$ cat src/rtl/piano_voice_bank.sv
// rtl/piano_voice_bank.sv - bank of independent square-wave tone channels with note-length timers
module piano_voice_bank #(
    parameter  int NUM_CH        = 4,
    parameter  int WIDTH_COUNTER = 10,
    parameter  int LEN_WIDTH     = 8,
    parameter  int PRESCALE      = 1000,
    localparam int CH_W          = (NUM_CH > 1) ? $clog2(NUM_CH) : 1,
    localparam int MIX_W         = $clog2(NUM_CH + 1)
) (
    input  logic                     clk,
    input  logic                     rst_n,
    input  logic                     cmd_valid,
    output logic                     cmd_ready,
    input  logic [CH_W-1:0]          cmd_ch,
    input  logic [WIDTH_COUNTER-1:0] cmd_period,
    input  logic [LEN_WIDTH-1:0]     cmd_len,
    output logic [NUM_CH-1:0]        tone,
    output logic [NUM_CH-1:0]        active,
    output logic [MIX_W-1:0]         mix
);

    localparam int PRE_W = $clog2(PRESCALE);

    logic                     cmd_ready_q, cmd_ready_d;
    logic [PRE_W-1:0]         pre_q, pre_d;
    logic [MIX_W-1:0]         mix_q, mix_d;
    logic [NUM_CH-1:0]        tone_q, tone_d;
    logic [NUM_CH-1:0]        active_q, active_d;
    logic [WIDTH_COUNTER-1:0] period_q [NUM_CH];
    logic [WIDTH_COUNTER-1:0] period_d [NUM_CH];
    logic [WIDTH_COUNTER-1:0] cnt_q    [NUM_CH];
    logic [WIDTH_COUNTER-1:0] cnt_d    [NUM_CH];
    logic [LEN_WIDTH-1:0]     len_q    [NUM_CH];
    logic [LEN_WIDTH-1:0]     len_d    [NUM_CH];
    logic                     accept;
    logic                     tick;

    always_comb begin
        accept      = cmd_valid && cmd_ready_q;
        cmd_ready_d = !accept;
        tick        = (pre_q == PRE_W'(PRESCALE - 1));
        pre_d       = tick ? '0 : pre_q + PRE_W'(1);

        mix_d = '0;
        for (int i = 0; i < NUM_CH; i++) begin
            mix_d = mix_d + MIX_W'(tone_q[i]);
        end

        tone_d   = tone_q;
        active_d = active_q;
        for (int i = 0; i < NUM_CH; i++) begin
            period_d[i] = period_q[i];
            cnt_d[i]    = cnt_q[i];
            len_d[i]    = len_q[i];
            // A new command overrides any toggle or expiry landing on the same edge.
            if (accept && (cmd_ch == CH_W'(i))) begin
                period_d[i] = cmd_period;
                len_d[i]    = cmd_len;
                cnt_d[i]    = '0;
                tone_d[i]   = 1'b0;
                active_d[i] = (cmd_period != '0);
            end else if (active_q[i]) begin
                if (cnt_q[i] == period_q[i]) begin
                    cnt_d[i]  = '0;
                    tone_d[i] = ~tone_q[i];
                end else begin
                    cnt_d[i] = cnt_q[i] + WIDTH_COUNTER'(1);
                end
                if (tick && (len_q[i] != '0)) begin
                    len_d[i] = len_q[i] - LEN_WIDTH'(1);
                    if (len_q[i] == LEN_WIDTH'(1)) begin
                        active_d[i] = 1'b0;
                        tone_d[i]   = 1'b0;
                        cnt_d[i]    = '0;
                    end
                end
            end else begin
                cnt_d[i]  = '0;
                tone_d[i] = 1'b0;
            end
        end
    end

    always_ff @(posedge clk or negedge rst_n) begin
        if (!rst_n) begin
            cmd_ready_q <= 1'b0;
            pre_q       <= '0;
            mix_q       <= '0;
            tone_q      <= '0;
            active_q    <= '0;
            for (int i = 0; i < NUM_CH; i++) begin
                period_q[i] <= '0;
                cnt_q[i]    <= '0;
                len_q[i]    <= '0;
            end
        end else begin
            cmd_ready_q <= cmd_ready_d;
            pre_q       <= pre_d;
            mix_q       <= mix_d;
            tone_q      <= tone_d;
            active_q    <= active_d;
            for (int i = 0; i < NUM_CH; i++) begin
                period_q[i] <= period_d[i];
                cnt_q[i]    <= cnt_d[i];
                len_q[i]    <= len_d[i];
            end
        end
    end

    assign cmd_ready = cmd_ready_q;
    assign tone      = tone_q;
    assign active    = active_q;
    assign mix       = mix_q;

endmodule
$ cat config.mk
export PLATFORM = asap7
export DESIGN_NAME = piano_voice_bank
export DESIGN_NICKNAME = d
export VERILOG_FILES = /design/src/rtl/piano_voice_bank.sv
export SDC_FILE = /design/constraint.sdc
export NUM_CORES = 1
export LEC_CHECK = 0
export BUFFER_PORTS_ARGS = -buffer_cell BUFx4_ASAP7_75t_R
export CORE_MARGIN = 0.5
export CORE_UTILIZATION = 67
export CORNER = TC
export DETAILED_ROUTE_END_ITERATION = 8
export PLACE_DENSITY = 0.89
export SLEW_MARGIN = 20
export SYNTH_ARGS = -nofsm -noshare
export SYNTH_HDL_FRONTEND = slang
export SYNTH_SLANG_ARGS = --single-unit
$ cat constraint.sdc
# times in ps, capacitances in fF
create_clock -name clk -period 676 [get_ports clk]
set_input_delay 101.4 -clock clk [delete_from_list [all_inputs] [get_ports clk]]
set_output_delay 101.4 -clock clk [all_outputs]
set_load 5 [all_outputs]
==> results of run 1 <==
cells by family after synthesis:
family                   count (synthesis)
AO/OA/AOI/OAI                          121
flip-flops                             134
AND/OR/NAND/NOR                        278
buffers and inverters                   70
XOR/XNOR                                70
other                                    1
adder cells (fa/ha/maj)                  1
cells in the mapped netlist, drive strengths merged:
library cell and number:
OR4 35, FA 1, AO32 2, AND3 44
AOI211 2, AO22 1, OR2 8, AO21 64
AO211 1, AND4 19, INV 50, NOR2 41
OA21 2, AO221 8, AO222 1, OR3 30
OR5 8, AND2 45, TIEHI 1, NAND3 5
AOI22 1, DFFASRHQN 134, BUF 20, OAI21 18
XNOR2 22, AOI21 4, XOR2 48, AND5 3
OAI22 1, NAND2 38, OA211 16, NOR3 2
sequential cells by signal, indices dropped and copies added (netlist names):
name / count
cnt_q: 40
len_q: 32
pre_q: 10
period_q: 40
active: 4
cmd_ready: 1
tone: 4
mix: 3
worst paths after layout:
check,from,endpoint
max reg2reg,pre_q[0],len_q[28]
min reg2reg,pre_q[0],pre_q[0]
max,pre_q[0],len_q[28]
min in group asynchronous,rst_n,len_q[3]
min,cmd_valid,cmd_ready
max in group asynchronous,rst_n,cnt_q[10]
metrics by stage:
stage	setup slack (ps)	total power, uW	instance area (sq um)	hold slack [ps]	util [%]
after floorplan	345	395	111	57.5	-
after global placement	303	418	115	59.1	74.8
after detailed placement	296	423	115	61.7	74.8
after CTS	297	657	121	36.4	78.1
after global routing	288	676	121	33.1	78.5
final	295	661	121	37.2	78.5
routing by layer:
metal | GRT usage [%] | part of all wire [%] | vias up
M2 | 32.5 | 32 | 3963
M7 | 0 | 0 | -
M4 | 3.19 | 12 | 64
M1 | - | - | 2561
M5 | 3.11 | 2.1 | 0
M3 | 29.4 | 54 | 581
M6 | 0 | 0 | 0
power groups by stage:
stage	logic, uW	clock network (uW)	registers, uW
floorplan	136	0	259
global placement	152	0	266
finish	160	235	265
detailed placement	156	0	267
CTS	157	236	264
global route	166	243	267
critical path, stage by stage (launching register included):
cell         delay [ps]
DFFASRHQNx1          77
OR3x2                50
OR5x2                96
OR5x1                71
OR3x1                34
OA211x2              37
layout make-up:
cell class,count,area share [%]
inverters,50,1.81
clock inverters,5,0.337
multi-input cells,470,41.5
repair buffers,40,3.49
well taps,92,2.22
clock buffers,27,3.90
tie cells,134,4.84
flip-flops and latches,134,41.9
==> flow_metrics.env, run 1 <==
export IMPL_synthAdderAreaFrac_pct=0.195
export IMPL_synth_top_cell_area_share_pct=48.5
export IMPL_syn_inst=675
export IMPL_rows=46
export IMPL_wl_m2_um=647
export IMPL_min_path_type="primary input to flop"
export IMPL_netlist_top_cells_area="DFFASRHQNx1 48%, XOR2x2 7.3%, AO21x1 5.3%"
export IMPL_fillers=680
export IMPL_numCtsBuffers=17
export IMPL_cp_max_fo=25
export IMPL_arrival_ps=456
export IMPL_num_io_pins=35
export IMPL_drv_slew=0
export IMPL_dieArea_sq_um=182
export IMPL_status="finished, final reports clean"
export IMPL_worstMarginPinSlew_ps=241
export IMPL_portBuffers=34
export IMPL_p_clk_share_pct=35.6
export IMPL_mostFrequentLayoutCells="134 x DFFASRHQNx1, 134 x TIEHIx1, 64 x AO21x1"
export IMPL_setup_viol=0
export IMPL_power_frac_comb_pct=24.2
export IMPL_root_buffer="BUFx4"
export IMPL_overflow=0
export IMPL_r2r_cells=5
export IMPL_synth_simple_gate_area_share_pct=24.8
export IMPL_regToRegSetupSlack_ps=295
export IMPL_irDropWorstVdd_v=0.00182
export IMPL_grt_pass1_wl_um=3200
export IMPL_clk_pin_slew_ps=15
export IMPL_synth_compound_area_share_pct=12.2
export IMPL_cts_tree="built"
export IMPL_antenna_left=0
export IMPL_clock_latency_ps=84
export IMPL_postSynthRegisterBits=134
export IMPL_track_usage_pct=13.9
export IMPL_syn_area_sq_um=105
export IMPL_gp_congestion=0.563
export IMPL_drtPass1Iterations=4
export IMPL_grt_setup_unrepaired="no"
export IMPL_relSlewSlack_pct=24.7
export IMPL_cell_internal_pwr_uw=452
export IMPL_die_h_um=13.5
export IMPL_endpoint_kind="flop"
export IMPL_p_sw_uw=208
export IMPL_ys_seq_area_share_pct=48.5
export IMPL_num_antenna_cells=0
export IMPL_hold_buffers=0
export IMPL_max_cap_violations=0
export IMPL_vias=7169
export IMPL_multi_input_area_sq_um=50.2
export IMPL_synth_comb_area_leader="simple AND/OR/NAND/NOR gates"
export IMPL_route_detailed_drc=0
export IMPL_ctsResizeCount=0
export IMPL_route_m3_wl_um=1100
export IMPL_die_w_um=13.5
export IMPL_worstSetupPathType="flop to flop"
export IMPL_drt_iter0_drc=248
export IMPL_clock_path_buffers=2
export IMPL_dp_hpwl_um=1380
export IMPL_fmax_mhz=2630
export IMPL_syn_area_per_cell_sq_um=0.155
export IMPL_seqPwrFrac_pct=40.2
export IMPL_start_util_pct=67.9
export IMPL_fin_worst_skew_ps=5.58
export IMPL_wirelength_um=2030
export IMPL_fin_nets=871
export IMPL_power_density_nw_per_um2=5460
export IMPL_core_sq_um=154
export IMPL_seq_area_sq_um=50.8
export IMPL_cts_num_sinks=134
export IMPL_areaGrowthSynthToFinish_pct=15.6
export IMPL_grt_max_degree=91
export IMPL_ys_warnings_count=1
export IMPL_grt_pass1_vias=6606
export IMPL_cts_max_level=4
export IMPL_required_ps=751
export IMPL_drive_gt1_share_pct=25.2
export IMPL_final_hold_violation_count=0
export IMPL_final_cells=952
export IMPL_routedWlPerCell_um=2.13
export IMPL_place_inst=916
export IMPL_hold_path_depth=2
export IMPL_start_kind="flop"
export IMPL_synth_xor_area_share_pct=10.7
export IMPL_post_cts_setup_buffers=0
export IMPL_fin_setup_tns_ps=0
export IMPL_avgViaCountPerCell=7.53
export IMPL_synth_area_leader_cell="DFFASRHQNx1"
export IMPL_switching_share_pct=31.5
export IMPL_period_share_pct=56.3
export IMPL_cellLeakagePower_uw=0.0813
export IMPL_ys_types=35
export IMPL_fin_crit_ps=381
export IMPL_wl_m4_um=239
No activity file was read; power rests on OpenSTA's default activity.
==> run 2: changes to the inputs <==
--- a/config.mk
+++ b/config.mk
@@ -7,10 +7,10 @@
 export LEC_CHECK = 0
 export BUFFER_PORTS_ARGS = -buffer_cell BUFx4_ASAP7_75t_R
 export CORE_MARGIN = 0.5
-export CORE_UTILIZATION = 67
+export CORE_UTILIZATION = 56
 export CORNER = TC
 export DETAILED_ROUTE_END_ITERATION = 8
-export PLACE_DENSITY = 0.89
+export PLACE_DENSITY = 0.8
 export SLEW_MARGIN = 20
 export SYNTH_ARGS = -nofsm -noshare
 export SYNTH_HDL_FRONTEND = slang
==> constraint.sdc (replaced) <==
# times in ps, capacitances in fF
create_clock -name clk -period 310 [get_ports clk]
set_input_delay 46.5 -clock clk [delete_from_list [all_inputs] [get_ports clk]]
set_output_delay 46.5 -clock clk [all_outputs]
set_load 5 [all_outputs]
==> run 2 against run 1 <==
Effect of this change:
- first-iteration DRC count up 4.8%
- cell count is 8.0% higher
- worst setup slack worse by 310 ps
- combinational power increased by 140%
- the run now ends with setup timing unresolved
- largest power group unchanged
==> flow_metrics.env, run 2 (synthesis results as in run 1) <==
export IMPL_violations="setup timing"
export IMPL_required_ps=372
export IMPL_grt_setup_unrepaired="yes"
export IMPL_cp_max_fo=7
export IMPL_mostFrequentLayoutCells="134 x DFFASRHQNx1, 134 x TIEHIx1, 64 x AO21x1"
export IMPL_drtPass1Iterations=4
export IMPL_grt_pass1_wl_um=3420
export IMPL_cts_max_level=4
export IMPL_track_usage_pct=12.6
export IMPL_irDropWorstVdd_v=0.00407
export IMPL_avgViaCountPerCell=7.35
export IMPL_setup_viol=25
export IMPL_hp_start="cmd_len[6]"
export IMPL_use_m2_pct=29.3
export IMPL_core_sq_um=184
export IMPL_cts_num_sinks=134
export IMPL_max_cap_violations=0
export IMPL_period_share_pct=106
export IMPL_portBuffers=34
export IMPL_grtUsagem4_pct=3.18
export IMPL_overflow=0
export IMPL_clk_pin_slew_ps=16
export IMPL_drt_iter0_drc=260
export IMPL_fin_crit_ps=330
export IMPL_die_w_um=14.7
export IMPL_fin_worst_skew_ps=8.92
export IMPL_start_kind="flop"
export IMPL_drv_slew=0
export IMPL_power_density_nw_per_um2=11600
export IMPL_timing_rr_start="pre_q[5]"
export IMPL_grt_pass1_vias=6914
export IMPL_clock_latency_ps=87
export IMPL_final_area_sq_um=128
export IMPL_gp_congestion=0.609
export IMPL_wirelength_um=2130
export IMPL_grt_max_degree=46
export IMPL_power_total_uw=1490
export IMPL_antenna_left=0
export IMPL_relSlewSlack_pct=60.6
export IMPL_clock_path_buffers=2
export IMPL_worstSetupPathType="flop to flop"
export IMPL_min_path_type="primary input to flop"
export IMPL_numCtsBuffers=17
export IMPL_route_detailed_drc=0
export IMPL_hold_ws_ps=5.68
export IMPL_reg_top3="cnt_q (40), period_q (40), len_q (32)"
export IMPL_cts_tree="built"
export IMPL_die_h_um=14.7
export IMPL_start_util_pct=57.0
export IMPL_drive_gt1_share_pct=30.6
export IMPL_dp_hpwl_um=1470
export IMPL_dieArea_sq_um=215
export IMPL_final_hold_violation_count=0
export IMPL_vias=7556
export IMPL_endpoint_kind="flop"
export IMPL_use_m3_pct=26.1
export IMPL_num_antenna_cells=0
export IMPL_crit_path_start="pre_q[5]"
export IMPL_arrival_ps=392
export IMPL_routedWlPerCell_um=2.07
export IMPL_placed_cell_area_sq_um=120
export IMPL_areaGrowthSynthToFinish_pct=22.3
export IMPL_rows=50
export IMPL_fmax_mhz=3030
export IMPL_top_usage_layer="M2"
export IMPL_num_io_pins=35
export IMPL_worstMarginPinSlew_ps=126
export IMPL_fin_ws_ps=-19.7
export IMPL_fin_nets=939
export IMPL_cellLeakagePower_uw=0.0934
export IMPL_status="complete, but fails checks"
export IMPL_fin_setup_tns_ps=-174
export IMPL_root_buffer="BUFx4"
-- run 2: final cells by class --
type                    instances  area (sq um)
fillers                       868          55.6
well taps                     100          2.92
flip-flops and latches        134          50.8
multi-input cells             472          50.9
inverters                      50          2.19
repair buffers                106          10.0
clock inverters                 4         0.335
tie cells                     134          5.86
clock buffers                  28          5.03
-- run 2: routing by layer --
layer / wire [um] / vias up
M7: 0 / -
M6: 0 / 0
M5: 47 / 0
M4: 258 / 74
M3: 1130 / 582
M2: 700 / 4196
M1: - / 2704
-- run 2: final timing paths --
check / slack [ps] / to / cells after the start
hold reg to reg: 71 / pre_q[0] / 1
max in group asynchronous: 200 / len_q[26] / 4
hold / removal: 6 / len_q[6] / 3
min in group asynchronous: 10 / period_q[17] / 3
setup / recovery: -20 / len_q[12] / 6
setup reg to reg: -20 / len_q[12] / 6
-- run 2: timing repair --
item                                   4_1_cts  5_1_grt
hold buffers                                16        3
pin swaps                                   11       10
endpoints found under the hold margin       83        4
setup endpoints to repair                   31       43
setup buffers                                5        4
cloned                                       2        0
resized for setup                            1        6
-- run 2: report_power, final --
part / internal (uW) / switching, uW
clock network: 332 / 201
registers: 481 / 81.9
logic: 216 / 176
total: 1030 / 459
-- run 2: metrics by stage --
stage               utilization, %  setup slack [ps]  cells
global route                  69.7             -24.6   1028
detailed placement            65.3             -16.5    966
global placement              65.3             -13.3    966
finish                        69.7             -19.7   1028
floorplan                        -             -20.7    808
CTS                           69.2             -11.8   1021
-- run 2: worst max-delay path, stage by stage, from the launching register on --
cell	delay (ps)
DFFASRHQNx1	61
OR4x1	45
OR5x2	73
BUFx4f	32
OR4x1	43
XNOR2x2	31
AO21x1	18
==> run 3: changes to the inputs <==
--- a/config.mk
+++ b/config.mk
@@ -10,7 +10,7 @@
 export CORE_UTILIZATION = 56
 export CORNER = TC
 export DETAILED_ROUTE_END_ITERATION = 8
-export PLACE_DENSITY = 0.8
+export PLACE_DENSITY = 0.86
 export SLEW_MARGIN = 20
 export SYNTH_ARGS = -nofsm -noshare
 export SYNTH_HDL_FRONTEND = slang
==> run 3 against run 2 <==
Effect of this change:
- the flow finishes with violations (hold timing, setup timing)
- cell count is essentially flat
- worst hold slack worse by 9.3 ps
- cell area is 0.14% lower
- first-iteration DRC count down 29%
- sequential share of layout area up 0.054 points
- highest routed layer unchanged
- fmax grew 2.4%
- combinational power up 3%
- core utilization fell by 0.095 points
- via count decreased by 0.12%
==> flow_metrics.env, run 3 (synthesis results as in run 1) <==
export IMPL_status="complete, but fails checks"
export IMPL_violations="hold timing, setup timing"
export IMPL_grt_pass1_wl_um=3290
export IMPL_fin_ws_ps=-12.0
export IMPL_num_antenna_cells=0
export IMPL_power_total_uw=1460
export IMPL_worstMarginPinSlew_ps=213
export IMPL_final_cells=1029
export IMPL_wirelength_um=2050
export IMPL_dp_hpwl_um=1410
export IMPL_clock_latency_ps=83
export IMPL_drt_iter0_drc=185
export IMPL_use_m2_pct=29.1
export IMPL_drive_gt1_share_pct=30.8
export IMPL_relSlewSlack_pct=33.4
export IMPL_vias=7547
export IMPL_fin_worst_skew_ps=5.77
export IMPL_cts_num_sinks=134
export IMPL_power_density_nw_per_um2=11400
export IMPL_required_ps=384
export IMPL_mostFrequentLayoutCells="134 x DFFASRHQNx1, 134 x TIEHIx1, 64 x AO21x1"
export IMPL_core_sq_um=184
export IMPL_clock_path_buffers=2
export IMPL_cts_max_level=4
export IMPL_cp_max_fo=5
export IMPL_period_share_pct=104
export IMPL_cts_tree="built"
export IMPL_grt_max_degree=111
export IMPL_clk_pin_slew_ps=15
export IMPL_fmax_mhz=3110
export IMPL_reg_top3="cnt_q (40), period_q (40), len_q (32)"
export IMPL_start_kind="flop"
export IMPL_grt_setup_unrepaired="yes"
export IMPL_fillers=848
export IMPL_num_io_pins=35
export IMPL_die_w_um=14.7
export IMPL_antenna_left=0
export IMPL_max_cap_violations=0
export IMPL_setup_viol=11
export IMPL_start_util_pct=57.0
export IMPL_drv_slew=0
export IMPL_use_m3_pct=24.5
export IMPL_drtPass1Iterations=4
export IMPL_place_inst=971
export IMPL_overflow=0
export IMPL_numCtsBuffers=17
export IMPL_irDropWorstVdd_v=0.00442
export IMPL_dieArea_sq_um=215
export IMPL_grtUsagem4_pct=2.61
export IMPL_fin_nets=943
export IMPL_root_buffer="BUFx4"
export IMPL_endpoint_kind="flop"
export IMPL_min_path_type="primary input to asynchronous set/reset pin"
export IMPL_areaGrowthSynthToFinish_pct=22.1
export IMPL_worstSetupPathType="flop to flop"
export IMPL_top_usage_layer="M2"
export IMPL_die_h_um=14.7
export IMPL_gp_congestion=0.578
export IMPL_cellLeakagePower_uw=0.0929
export IMPL_track_usage_pct=12.0
export IMPL_route_detailed_drc=0
export IMPL_post_route_util_pct=69.6
export IMPL_fin_crit_ps=322
export IMPL_grt_pass1_vias=6755
export IMPL_hold_ws_ps=-3.62
export IMPL_routedWlPerCell_um=1.99
export IMPL_rows=50
export IMPL_arrival_ps=396
export IMPL_portBuffers=34
export IMPL_final_hold_violation_count=1
export IMPL_avgViaCountPerCell=7.33
run 3: changes by cell type in the layout (fill, tap and decap cells not counted), moves of 2 or more:
cell    change
INVx5       +2
BUFx10      -2
BUFx6f      -3
BUFx3       +9
BUFx2       -4
run 3: area by class of cell:
cell class / instances / area (sq um) / area share (%)
Inverter: 50 / 2.19 / 1.71
Sequential cell: 134 / 50.8 / 39.7
Tie cell: 134 / 5.86 / 4.58
Timing Repair Buffer: 110 / 10.2 / 8.01
Clock inverter: 5 / 0.467 / 0.365
Multi-Input combinational cell: 472 / 51.0 / 39.9
Tap cell: 100 / 2.92 / 2.28
Clock buffer: 24 / 4.48 / 3.50
run 3: worst paths after layout:
kind,slack [ps],cells past startpoint,from,endpoint
max in group asynchronous,234,3,rst_n,len_q[7]
worst min register to register,70,1,pre_q[0],pre_q[0]
worst max-delay path,-12,6,pre_q[2],len_q[2]
worst min-delay path,-4,3,rst_n,period_q[27]
min in group clk,4,2,cmd_len[4],len_q[20]
worst max register to register,-12,6,pre_q[2],len_q[2]
run 3: worst max-delay path, cell delays in order (launching register included):
cell and delay [ps]:
DFFASRHQNx1 61, OR3x2 42, OR5x2 72, BUFx6f 27
OR4x1 41, OR3x1 31, OA211x2 37
run 3: per-stage QoR:
stage               hold WS, ps  setup WS [ps]  TNS (ps)  instance area, sq um
detailed placement         59.4          -15.3      -118                   120
finish                    -3.62          -12.0     -63.5                   128
CTS                       0.667          -9.38     -44.8                   127
floorplan                  25.3          -20.7      -134                   111
global route              0.917          -16.9      -138                   128
global placement           58.9          -13.0     -71.1                   120
run 3: power breakdown:
part	switching (uW)	internal (uW)
combinational	182	222
clock	200	301
sequential	76.5	481
total	458	1000
run 3: repair_timing:
action | in CTS | in global routing
endpoints found under the hold margin | 65 | 2
setup buffers | 4 | 6
pin swaps | 10 | 12
gates resized for setup | 3 | 3
hold buffers | 16 | 1
gates cloned | 2 | 0
endpoints found under the setup margin | 28 | 23
run 3: routing by layer:
layer,part of all wire [%],wire length [um]
M4,12,241
M2,35,714
M5,2.1,44
M6,0,0
M7,0,0
M3,51,1050
